### src/rtl/reaction_counter.sv
// ============================================================================
//  Module      : reaction_counter
//  Description : Millisecond elapsed-time counter for the reaction-timer
//                controller. A prescaler divides clk down to a tick; each
//                tick advances a 5-digit packed-BCD count and an equal-valued
//                binary count. clreset clears and holds, hold freezes.
//  Config      : REACTION_COUNTER_SATURATE_EN
//                  defined   -> count saturates at 99999 on overflow
//                  undefined -> count wraps to 00000 on overflow
//                Either way ovf is set sticky on the overflowing advance.
//  Revision    : 1.0 - initial release
// ============================================================================
`default_nettype none

module reaction_counter #(
    parameter int CLK_HZ  = 50000000,
    parameter int TICK_HZ = 1000
) (
    input  logic        clk,
    input  logic        rst_n,
    input  logic        clreset,
    input  logic        hold,
    output logic [19:0] count,
    output logic [19:0] count_binary,
    output logic        tick,
    output logic        ovf
);

    localparam int DIV = CLK_HZ / TICK_HZ;
    localparam int PW  = (DIV >= 2) ? $clog2(DIV) : 1;

    localparam logic [PW-1:0] C_PRE_LAST = PW'(DIV - 1);
    localparam logic [19:0]   C_BCD_MAX  = 20'h99999;
    localparam logic [19:0]   C_BIN_MAX  = 20'd99999;

    // A divider below 2 cannot produce a one-cycle tick between idle cycles.
    generate
        if (DIV < 2) begin : g_div_check
            $error("reaction_counter: CLK_HZ / TICK_HZ must be at least 2");
        end
    endgenerate

    logic [PW-1:0] r_pre;
    logic [19:0]   r_count;
    logic [19:0]   r_count_bin;
    logic          r_tick;
    logic          r_ovf;

    logic [19:0]   w_bcd_inc;
    logic          w_carry;
    logic          w_at_max;
    logic [19:0]   w_next_count;
    logic [19:0]   w_next_bin;

    // BCD increment with the carry rippling through all five digits.
    always_comb begin
        w_bcd_inc = r_count;
        w_carry   = 1'b1;
        for (int d = 0; d < 5; d++) begin
            if (w_carry) begin
                if (r_count[4*d +: 4] >= 4'd9) begin
                    w_bcd_inc[4*d +: 4] = 4'd0;
                end else begin
                    w_bcd_inc[4*d +: 4] = r_count[4*d +: 4] + 4'd1;
                    w_carry             = 1'b0;
                end
            end
        end
    end

    // Next count values, including the terminal-value policy.
    always_comb begin
        w_at_max     = (r_count == C_BCD_MAX);
        w_next_count = w_bcd_inc;
        w_next_bin   = r_count_bin + 20'd1;
        if (w_at_max) begin
`ifdef REACTION_COUNTER_SATURATE_EN
            w_next_count = C_BCD_MAX;
            w_next_bin   = C_BIN_MAX;
`else
            w_next_count = 20'h00000;
            w_next_bin   = 20'd0;
`endif
        end
    end

    // Prescaler and count registers: clear, then hold, then count.
    always_ff @(posedge clk or negedge rst_n) begin
        if (!rst_n) begin
            r_pre       <= '0;
            r_count     <= '0;
            r_count_bin <= '0;
            r_tick      <= 1'b0;
            r_ovf       <= 1'b0;
        end else if (clreset) begin
            r_pre       <= '0;
            r_count     <= '0;
            r_count_bin <= '0;
            r_tick      <= 1'b0;
            r_ovf       <= 1'b0;
        end else if (hold) begin
            r_tick      <= 1'b0;
        end else if (r_pre == C_PRE_LAST) begin
            r_pre       <= '0;
            r_count     <= w_next_count;
            r_count_bin <= w_next_bin;
            r_tick      <= 1'b1;
            if (w_at_max) begin
                r_ovf   <= 1'b1;
            end
        end else begin
            r_pre       <= r_pre + PW'(1);
            r_tick      <= 1'b0;
        end
    end

    assign count        = r_count;
    assign count_binary = r_count_bin;
    assign tick         = r_tick;
    assign ovf          = r_ovf;

endmodule

`default_nettype wire

### config.mk
export PLATFORM = asap7
export DESIGN_NAME = reaction_counter
export DESIGN_NICKNAME = d
export VERILOG_FILES = /design/src/rtl/reaction_counter.sv
export SDC_FILE = /design/constraint.sdc
export NUM_CORES = 1
export LEC_CHECK = 0
export ABC_CLOCK_PERIOD_IN_PS = 700
export BUFFER_PORTS_ARGS = -buffer_cell BUFx2_ASAP7_75t_R
export CAP_MARGIN = 5
export CORE_AREA = 1 1 10.2 10.4
export CORNER = TC
export CTS_BUF_LIST = BUFx8_ASAP7_75t_R
export CTS_CLUSTER_SIZE = 40
export DETAILED_ROUTE_END_ITERATION = 6
export DIE_AREA = 0 0 11.2 11.4
export HOLD_SLACK_MARGIN = 8.0
export PLACE_DENSITY = 0.83
export SLEW_MARGIN = 5
export SYNTH_ARGS = -nofsm -noshare
export SYNTH_HDL_FRONTEND = slang
export SYNTH_SLANG_ARGS = --single-unit
### constraint.sdc
# times in ps, capacitances in fF
create_clock -name clk -period 700 [get_ports clk]
set_input_delay 0 -clock clk [delete_from_list [all_inputs] [get_ports clk]]
set_output_delay 0 -clock clk [all_outputs]
set_load 0.5 [all_outputs]
* Yosys cells after proc, flatten, opt, wreduce, memory -nomap -nowiden
Cells that the tools add are included.
Word-level totals: register bits after elaboration 58, input bits 4, output and inout port bits 42, word-level logic and storage cells 70
Operators by class: add/subtract/negate cells 7, magnitude comparators 5, eq/ne operators 3, muxes and demuxes 34, reduce and logical (&&, ||, !) cells 12
Operator list (number):
- 20-bit two-way mux | 8
- 16-bit two-way mux | 3
- 4-bit two-way mux | 9
- 20-bit by 1-bit adder with 20-bit output, second input constant | 1
- 4-bit by 1-bit adder with 4-bit output, second input constant | 5
- 20-bit == test, second input constant | 1
- 4-bit greater-or-equal comparator, second input constant | 5
- 16-bit by 1-bit adder with 16-bit output, second input constant | 1
- 16-bit == test, second input constant | 1
- 3-bit AND reduction | 5
- 1-bit two-way mux | 14
- 3-bit nonzero test | 4
- 2-bit nonzero test | 2
- 2-bit inequality test, second input constant | 1
- 2-bit AND reduction | 1

* Depth between registers and ports, before layout
Gate-level depths: netlist of the first run.
word-level depth 10, depth in mapped cells 8, mapped depth without buffers 6

* Worst setup path after synthesis of the first run
Ideal clock, no wire load.
path kind reg2reg, start point reg r_pre[0], end point reg r_pre[15], setup time 18.8 ps, data arrival time 321.8 ps, data required time 681.2 ps, path slack 359.5 ps, cell stages (with the launch flop) 7, buffers on the path 0, period minus slack after synthesis 340.5 ps, path through DFFASRHQNx1 OR4x1 AO21x1 OR4x1 OR5x1 XOR2x2 AND2x2
Between the ends: longest elaborated chain between the ends 4, elaborated cells between the ends (all ways) 5, classes of those cells 1 x add/sub; 1 x eq/ne; 3 x mux
Ends and longest elaborated chain:
- from (decl) | line 43 | logic [PW-1:0] r_pre;
- from (signal assigned) | line 112 | r_pre <= r_pre + PW'(1);
- 16-bit by 1-bit adder with 16-bit output / 16-bit == test (equally long branches) | line 112, 103
- 16-bit two-way mux * | line 103 | end else if (r_pre == C_PRE_LAST) begin
- 16-bit two-way mux * | line 101 | end else if (hold) begin
- 16-bit two-way mux * | line 95 | end else if (clreset) begin
Every way passes the cells marked *; elsewhere a longest branch is shown, timed or not. The select of a mux whose other input is x is not followed. A chain may end at the register's enable or synchronous reset.

* Worst setup path in the final report of the first run
start point reg r_pre[0], end point reg r_count[7], in the netlist count[7]
Between the ends: longest elaborated chain between the ends 3
Ends and longest elaborated chain:
- 16-bit == test | line 103
- 2-bit nonzero test (no source line)
- 3-bit AND reduction (no source line)
- to (signal assigned) | line 105 | r_count <= w_next_count;
- to (decl) | line 44 | logic [19:0] r_count;
Every way passes these cells.

==> results of run 1 <==
## logic make-up (layout without fill, tap and decap cells)
family | after synthesis | after routing
other | 1 | 58
AND/OR/NAND/NOR | 156 | 156
buffers and inverters | 66 | 115
AO/OA/AOI/OAI | 75 | 75
flip-flops | 58 | 58
XOR/XNOR | 13 | 13
## layout by cell type, fill, tap and decap left out, types with 17 or more instances in the layout
cell type,n
OR3x1,18
NAND2x1,17
AND2x2,22
BUFx2,52
OR4x1,19
DFFASRHQNx1,58
TIEHIx1,58
AO21x1,30
AND3x1,26
INVx1,52
## path summary, 6_finish.rpt
kind	startpoint	end	slack (ps)
min in group clk	clreset	ovf	18
min reg2reg	ovf	ovf	65
max	r_pre[0]	count[7]	300
min	rst_n	count_binary[19]	12
max in group asynchronous	rst_n	count_binary[1]	635
max reg2reg	r_pre[0]	count[7]	300
## worst max-delay path, delay by kind of cell, from the launching register on
| kind | cells | cell delay [ps] |
|---|---|---|
| DFF | 1 | 78 |
| and+or+nand+nor | 3 | 139 |
| AOI/OAI and AO/OA | 3 | 162 |
## per-layer routing
metal / global-route usage / up-vias / share of wire
M7: 0 / - / 0
M6: 0 / 0 / 0
M5: 0.0293 / 0 / 0.032
M4: 0.0235 / 48 / 0.099
M3: 0.184 / 271 / 0.51
M2: 0.219 / 2155 / 0.36
M1: - / 1432 / -
## registers in the layout, indices dropped and copies added, names as in the netlist
| signal | count |
|---|---|
| count | 20 |
| tick | 1 |
| r_pre | 16 |
| ovf | 1 |
| count_binary | 20 |
## timing repair
item | 4_1_cts | 5_1_grt
hold buffers | 7 | 0
hold endpoints to repair | 56 | 0
setup buffers | 0 | 0
resized for setup | 0 | 0
## report_power, final
part	switching, mW	total, mW	internal, mW
Sequential	0.00899	0.0726	0.0636
Combinational	0.0190	0.0343	0.0153
Clock	0.0337	0.0824	0.0488
Total	0.0617	0.189	0.128
## through the flow
step	utilization	hold WS, ps
6_report	0.708	11.6
3_3_place_gp	0.680	21.1
5_1_grt	0.708	18.0
2_1_floorplan	-	-21.2
4_1_cts	0.708	14.6
3_5_place_dp	0.680	22.0
## layout make-up
| class | instances | area [µm²] | share of cell area |
|---|---|---|---|
| repair buffers | 52 | 3.79 | 0.0639 |
| flip-flops and latches | 58 | 22.0 | 0.371 |
| inverters | 51 | 2.23 | 0.0376 |
| tie cells | 58 | 2.54 | 0.0428 |
| clock buffers | 10 | 1.75 | 0.0295 |
| well taps | 68 | 1.98 | 0.0334 |
| multi-input cells | 244 | 24.9 | 0.420 |
| clock inverters | 2 | 0.102 | 0.00172 |
==> qor.csv, run 1 <==
metric,value,unit
final_net_count,478,
crit_path_top_delay_cell,DFFASRHQNx1,
slew_viol_final,0,
detailed_place.area,57.0,µm²
layout_worst_path_cycle_share,0.571,
antenna-diode-count,0,
synthArstFlopShare,1.00,
clock_path_buffers,2,
detail_route.iter0.violations,145,
skew,3.05,ps
routed_via_density,7.19,
endpoint_kind,flop,
setup-tns-final,0,ps
post_synth.cell_area_avg,0.136,µm²
largest_net_degree_at_the_start_of_global_routing,59,
routedWlPerCell,1.76,µm
yosys_warnings,1,
post_synthesis_share_of_cell_area_spent_on_and_or_nand_and_nor_gates,0.289,
die_w,11.2,µm
pwr_density_cell,3190,mW/mm²
m4_length,95,µm
crit_chain,OR4x1 > OR4x1 > OA31x2 > AOI21x1 > AND3x1 > AO32x1,
cts.reportedPaths.clkPinSlew,13,ps
cts-htree-levels,3,
post_synth_most_frequent_cells,"DFFASRHQNx1, INVx1, AO21x1",
timing.final.crit_period,400,ps
die-height,11.4,µm
class_of_the_tightest_hold_or_removal_check,input port to async pin,
layout-area-overhead-vs-synth,17.8,%
start_util,0.601,
finalWirelength,957,µm
rsz_0062_raised_after_global_routing,no,
timing_worst_setup_path_type,flop to flop,
design_power_total,0.189,mW
wl_m3,488,µm
drv_cap,0,
cts_root_buf,BUFx8,
design_area,59.3,µm²
die_area,128,µm²
top_ports,46,
postSynthCellCount,369,
cts_made_buffers,9,
gpl.final_weighted_congestion,0.570,
final.setup.worst_slack,300,ps
drc,0,
wl_m2,342,µm
post-place-ws,302,ps
post_route_cells_drive_above_1_share,0.265,
worstPathMaxFanout,37,
start_kind,flop,
hold_viol_final,0,
peakVddDrop,1230,µV
filler_instances,457,
synth_compound_area_frac,0.164,
first_global_vias,3491,
vias,3906,
first_pass_grt_wire_length,1.58,mm
synth_comb_area_leader,simple AND/OR/NAND/NOR gates,
headroom_to_the_max_slew_limit,0.211,
worst-endpoint-required,733,ps
layoutNonFillerInstCount,543,
cp_common_cell,OR4x1,
route.antenna.remaining_nets,0,
max_freq,2500,MHz
cpPeakStageDelay,78,ps
detail_route.first_pass.iterations,4,
ys_seq_area_frac,0.437,
tritoncts_clock_tree,done,
cp_arrival,433,ps
r2r_cells,6,
synthDistinctLibCells,32,
status,completed,
core_region_area,83.8,µm²
grt_use_total,0.0930,
setup_viol,0,
synth_adder_area_share,0,
synth_flop_cell,DFFASRHQNx1,
synth_top_cell_area_share,0.437,
floorplan.rows,34,
dp.final_hpwl,692,µm
io_buffer_count,45,
syn_area,50.4,µm²
synthMostInstantiatedCell,DFFASRHQNx1,
synth_seq_cells,58,
clock_sink_count,58,
dp_cells,524,
yosys-top-cells-area,"DFFASRHQNx1, AO21x1, AND3x1, INVx1, OR4x1",
xor_xnor_fraction_of_synth_area,0.0417,
overflow,0,
netlist.top_cell.by_area,DFFASRHQNx1,
worst_slew_pin_slew,253,ps
total_leakage_power,44.0,nW
clock_latency,52,ps
Note: power is estimated with default switching activity, not from simulation.
==> run 2, diff against run 1 <==
Settings changed: ABC_CLOCK_PERIOD_IN_PS 700 to 354, CORE_AREA 1 1 10.2 10.4 to 1 1 10.7 10.9, DIE_AREA 0 0 11.2 11.4 to 0 0 11.7 11.9, PLACE_DENSITY 0.83 to 0.79.
Clock period 700 ps to 354 ps, I/O delays scaled along.
==> qor.csv, run 2 (same netlist as run 1, synthesis figures left out) <==
metric,value,unit,change
floorplan.rows,36,,was 34
clock_sink_count,58,,unchanged
hold_viol_final,0,,unchanged
slew_viol_final,0,,unchanged
crit_chain,OR4x1 > OR4x1 > OA31x2 > BUFx3 > OR3x1 > XNOR2x1 > AND2x2,,was OR4x1 > OR4x1 > OA31x2 > AOI21x1 > AND3x1 > AO32x1
m4_length,118,µm,was 95 µm
timing.final.crit_period,338,ps,was 400 ps
route.antenna.remaining_nets,0,,unchanged
timing_worst_setup_path_type,flop to flop,,unchanged
class_of_the_tightest_hold_or_removal_check,input port to async pin,,unchanged
cts_hold_repair.buffers,7,,unchanged
status,completed,,unchanged
final_net_count,500,,was 478
top_ports,46,,unchanged
headroom_to_the_max_slew_limit,0.205,,was 0.211
core_region_area,94.0,µm²,was 83.8 µm²
most_frequent_cells_in_the_layout,"DFFASRHQNx1, TIEHIx1, BUFx2, INVx1, AO21x1",,"was DFFASRHQNx1, TIEHIx1, INVx1, BUFx2, AO21x1"
cp_common_cell,OR4x1,,unchanged
dp.final_hpwl,730,µm,was 692 µm
grt_use_total,0.0900,,was 0.0930
routedWlPerCell,1.74,µm,was 1.76 µm
die_area,139,µm²,was 128 µm²
clock_path_buffers,2,,unchanged
cell_family_with_most_cp_delay,simple AND/OR/NAND/NOR gates,,was compound AO/OA/AOI/OAI gates
endpoint_kind,flop,,unchanged
post_route_cells_drive_above_1_share,0.305,,was 0.265
critical_path_buf_inv_count,1,,was 0
io_buffer_count,45,,unchanged
pwr_density_cell,6540,mW/mm²,was 3190 mW/mm²
routed_via_density,6.85,,was 7.19
design_area,61.8,µm²,was 59.3 µm²
cpPeakStageDelay,62,ps,was 78 ps
peakVddDrop,2500,µV,was 1230 µV
setup-tns-final,0,ps,unchanged
die_w,11.7,µm,was 11.2 µm
drv_cap,0,,unchanged
antenna-diode-count,0,,unchanged
gpl.final_weighted_congestion,0.604,,was 0.570
tritoncts_clock_tree,done,,unchanged
rsz_0062_raised_after_global_routing,no,,unchanged
detail_route.iter0.violations,89,,was 145
largest_net_degree_at_the_start_of_global_routing,59,,unchanged
die-height,11.9,µm,was 11.4 µm
detail_route.first_pass.iterations,4,,unchanged
wl_m3,490,µm,was 488 µm
clock_latency,53,ps,was 52 ps
cts_repair_resize_count,0,,unchanged
wl_m2,343,µm,was 342 µm
layout_worst_path_cycle_share,0.956,,was 0.571
total_leakage_power,48.4,nW,was 44.0 nW
postCtsSetupBuffers,0,,unchanged
cp_arrival,374,ps,was 433 ps
skew,3.31,ps,was 3.05 ps
worstPathMaxFanout,15,,was 37
max_freq,2950,MHz,was 2500 MHz
first_pass_grt_wire_length,1.62,mm,was 1.58 mm
worst-endpoint-required,389,ps,was 733 ps
vias,3926,,was 3906
finalWirelength,998,µm,was 957 µm
start_kind,flop,,unchanged
drc,0,,unchanged
cts_root_buf,BUFx8,,unchanged
cts.reportedPaths.clkPinSlew,16,ps,was 13 ps
cts-htree-levels,3,,unchanged
first_global_vias,3612,,was 3491
overflow,0,,unchanged
layout-area-overhead-vs-synth,22.6,%,was 17.8%
cts_made_buffers,9,,unchanged
crit_path_top_delay_cell,DFFASRHQNx1,,unchanged
start_util,0.536,,was 0.601
detailed_place.area,59.0,µm²,was 57.0 µm²
setup_viol,0,,unchanged
worst_slew_pin_slew,255,ps,was 253 ps
[run 2: cell types whose count changed in the layout (fill, tap and decap cells not counted)]
cell / change
BUFx3: +22
INVx1: -1
INVx4: +3
INVx5: +1
INVx3: +1
[run 2: cell type report]
| cell class | count | area [µm²] |
|---|---|---|
| Inverter | 51 | 2.23 |
| Timing Repair Buffer | 74 | 5.72 |
| Multi-Input combinational cell | 244 | 24.9 |
| Tap cell | 72 | 2.10 |
| Fill cell | 493 | 32.2 |
| Sequential cell | 58 | 22.0 |
| Clock inverter | 6 | 0.496 |
| Tie cell | 58 | 2.54 |
| Clock buffer | 10 | 1.75 |
[run 2: per-layer routing]
metal	GRT usage	share of wire
M2	0.204	0.34
M3	0.181	0.49
M4	0.0185	0.12
M5	0.0378	0.046
M6	0	0
M7	0	0
[run 2: where the power goes]
| group | internal, mW | total (mW) | switching, mW |
|---|---|---|---|
| combinational | 0.0349 | 0.0788 | 0.0438 |
| clock | 0.103 | 0.187 | 0.0845 |
| sequential | 0.125 | 0.138 | 0.0124 |
| total | 0.263 | 0.404 | 0.141 |
[run 2: final timing paths]
| path | from | cells after the start | endpoint | slack, ps |
|---|---|---|---|---|
| max | r_pre[3] | 7 | count_binary[16] | 16 |
| min | rst_n | 2 | count_binary[19] | 11 |
| max reg2reg | r_pre[3] | 7 | count_binary[16] | 16 |
| min reg2reg | count[14] | 1 | count[14] | 69 |
| max in group asynchronous | rst_n | 2 | count[6] | 289 |
| min in group clk | clreset | 4 | count[12] | 12 |
[run 2: metrics by stage]
step           total power [mW]  worst slack, ps  utilization  hold WS, ps  cells
6_report                  0.404             15.5        0.657         10.7    573
5_1_grt                   0.417             8.56        0.657         12.9    573
2_1_floorplan             0.196             13.5            -        -21.2    426
3_5_place_dp              0.218             21.1        0.628         24.9    550
3_3_place_gp              0.217             24.8        0.628         23.9    550
4_1_cts                   0.405             18.8        0.657         11.1    573
[run 2: worst reg2reg max path: stages (launching register included)]
cell and delay [ps]:
DFFASRHQNx1 62, OR4x1 54, OR4x1 45, OA31x2 47, BUFx3 39, OR3x1 39, XNOR2x1 14, AND2x2 21
==> run 3, diff against run 2 <==
Settings changed: GPL_TIMING_DRIVEN from default to 0.
==> qor.csv, run 3 (same netlist as run 1, synthesis figures left out) <==
metric,value,unit,change
timing.final.crit_period,339,ps,was 338 ps
layout_worst_path_cycle_share,0.959,,was 0.956
post_route_cells_drive_above_1_share,0.298,,was 0.305
routedWlPerCell,1.74,µm,about the same
detail_route.iter0.violations,109,,was 89
peakVddDrop,3080,µV,was 2500 µV
start_util,0.536,,unchanged
detail_route.first_pass.iterations,6,,was 4
fin_hold_ws,11.1,ps,was 10.7 ps
worst-endpoint-required,387,ps,was 389 ps
die-height,11.9,µm,unchanged
worst_slew_pin_slew,262,ps,was 255 ps
pwr_density_cell,6720,mW/mm²,was 6540 mW/mm²
r2r_cells,7,,unchanged
total_leakage_power,46.6,nW,was 48.4 nW
worstPathMaxFanout,10,,was 15
grt_use_total,0.0894,,was 0.0900
setup_viol,0,,unchanged
cts_root_buf,BUFx8,,unchanged
layout-area-overhead-vs-synth,21.8,%,was 22.6%
first_pass_grt_wire_length,1.62,mm,about the same
cp_arrival,373,ps,was 374 ps
floorplan.rows,36,,unchanged
hold_viol_final,0,,unchanged
headroom_to_the_max_slew_limit,0.181,,was 0.205
start_kind,flop,,unchanged
cts-htree-levels,3,,unchanged
largest_net_degree_at_the_start_of_global_routing,59,,unchanged
gpl.final_weighted_congestion,0.599,,was 0.604
slew_viol_final,0,,unchanged
overflow,0,,unchanged
first_global_vias,3595,,was 3612
dp.final_hpwl,719,µm,was 730 µm
route.antenna.remaining_nets,0,,unchanged
regToRegStartpoint,count[11],,was r_pre[3]
cts.reportedPaths.clkPinSlew,14,ps,was 16 ps
skew,3.01,ps,was 3.31 ps
layoutNonFillerInstCount,568,,was 573
die_w,11.7,µm,unchanged
endpoint_kind,flop,,unchanged
rr_endpoint,ovf,,was count_binary[16]
timing_worst_setup_path_type,flop to flop,,unchanged
drc,0,,unchanged
design_power_total,0.412,mW,was 0.404 mW
final_common_cell,BUFx2,,
clock_latency,52,ps,was 53 ps
tritoncts_clock_tree,done,,unchanged
drv_cap,0,,unchanged
class_of_the_tightest_hold_or_removal_check,input port to async pin,,unchanged
dp_cells,541,,was 550
setup-tns-final,0,ps,unchanged
cts_made_buffers,9,,unchanged
clock_path_buffers,2,,unchanged
status,completed,,unchanged
clock_sink_count,58,,unchanged
vias,3859,,was 3926
rsz_0062_raised_after_global_routing,no,,unchanged
core_region_area,94.0,µm²,unchanged
most_frequent_cells_in_the_layout,"BUFx2, DFFASRHQNx1, TIEHIx1, INVx1, AO21x1",,"was DFFASRHQNx1, TIEHIx1, BUFx2, INVx1, AO21x1"
die_area,139,µm²,unchanged
routed_via_density,6.79,,was 6.85
io_buffer_count,43,,was 45
final_net_count,495,,was 500
post-place-ws,-2.88,ps,was 21.1 ps
finalWirelength,987,µm,was 998 µm
cts_repair_resize_count,0,,unchanged
antenna-diode-count,0,,unchanged
reg2reg_slack,15,ps,was 16 ps
top_ports,46,,unchanged
final.setup.worst_slack,14.5,ps,was 15.5 ps
max_freq,2950,MHz,about the same
run 3: changes by cell type in the layout (fill, tap and decap cells not counted):
cell    delta
BUFx4f     +1
INVx4      -2
BUFx3     -17
BUFx2     +11
BUFx8      +2
INVx3      +1
INVx5      -1
run 3: layout make-up:
cell class | instances | area (µm²)
Tap cell | 72 | 2.10
Multi-Input combinational cell | 244 | 24.9
Buffer | 15 | 1.15
Clock buffer | 12 | 2.10
Fill cell | 493 | 32.6
Inverter | 51 | 2.23
Tie cell | 58 | 2.54
Sequential cell | 58 | 22.0
Clock inverter | 4 | 0.292
Timing Repair Buffer | 54 | 3.99
run 3: critical path: stages (launching register included):
cell and delay, ps:
DFFASRHQNx1 83, OR4x1 46, OR5x1 53, OA21x2 27, BUFx2 30, OR2x2 31
BUFx2 32, AOI21x1 16
run 3: worst max-delay path by stage:
stage	start	endpoint	slack, ps
after global routing	count[11]	ovf	7
after floorplan	r_pre[0]	r_pre[15]	13
after detailed placement	r_pre[0]	count_binary[9]	-3
after global placement	r_pre[0]	count_binary[9]	-0.1
final	count[11]	ovf	15
after CTS	r_pre[2]	r_pre[15]	1
run 3: per-layer routing:
layer	up-vias	global-route usage	routed length, µm
M6	0	0	0
M1	1471	-	-
M3	256	0.182	489
M4	48	0.0223	102
M7	-	0	0
M5	0	0.0320	38
M2	2084	0.202	357
run 3: through the flow:
step / util / instance area (µm²)
6_report: 0.653 / 61.3
5_1_grt: 0.653 / 61.3
4_1_cts: 0.650 / 61.1
3_5_place_dp: 0.618 / 58.1
3_3_place_gp: 0.618 / 58.1
2_1_floorplan: - / 52.9
run 3: timing repair:
item / in CTS / in global routing
hold endpoints to repair: 52 / 0
endpoints found under the setup margin: 5 / 9
pin swaps: 0 / 1
setup buffers: 1 / 3
gates cloned: 0 / 0
hold buffers: 7 / 0
run 3: power by group:
| group | internal [mW] | total [mW] | switching [mW] |
|---|---|---|---|
| Sequential | 0.126 | 0.136 | 0.0101 |
| Clock | 0.118 | 0.196 | 0.0780 |
| Combinational | 0.0343 | 0.0804 | 0.0461 |
| Total | 0.278 | 0.412 | 0.134 |
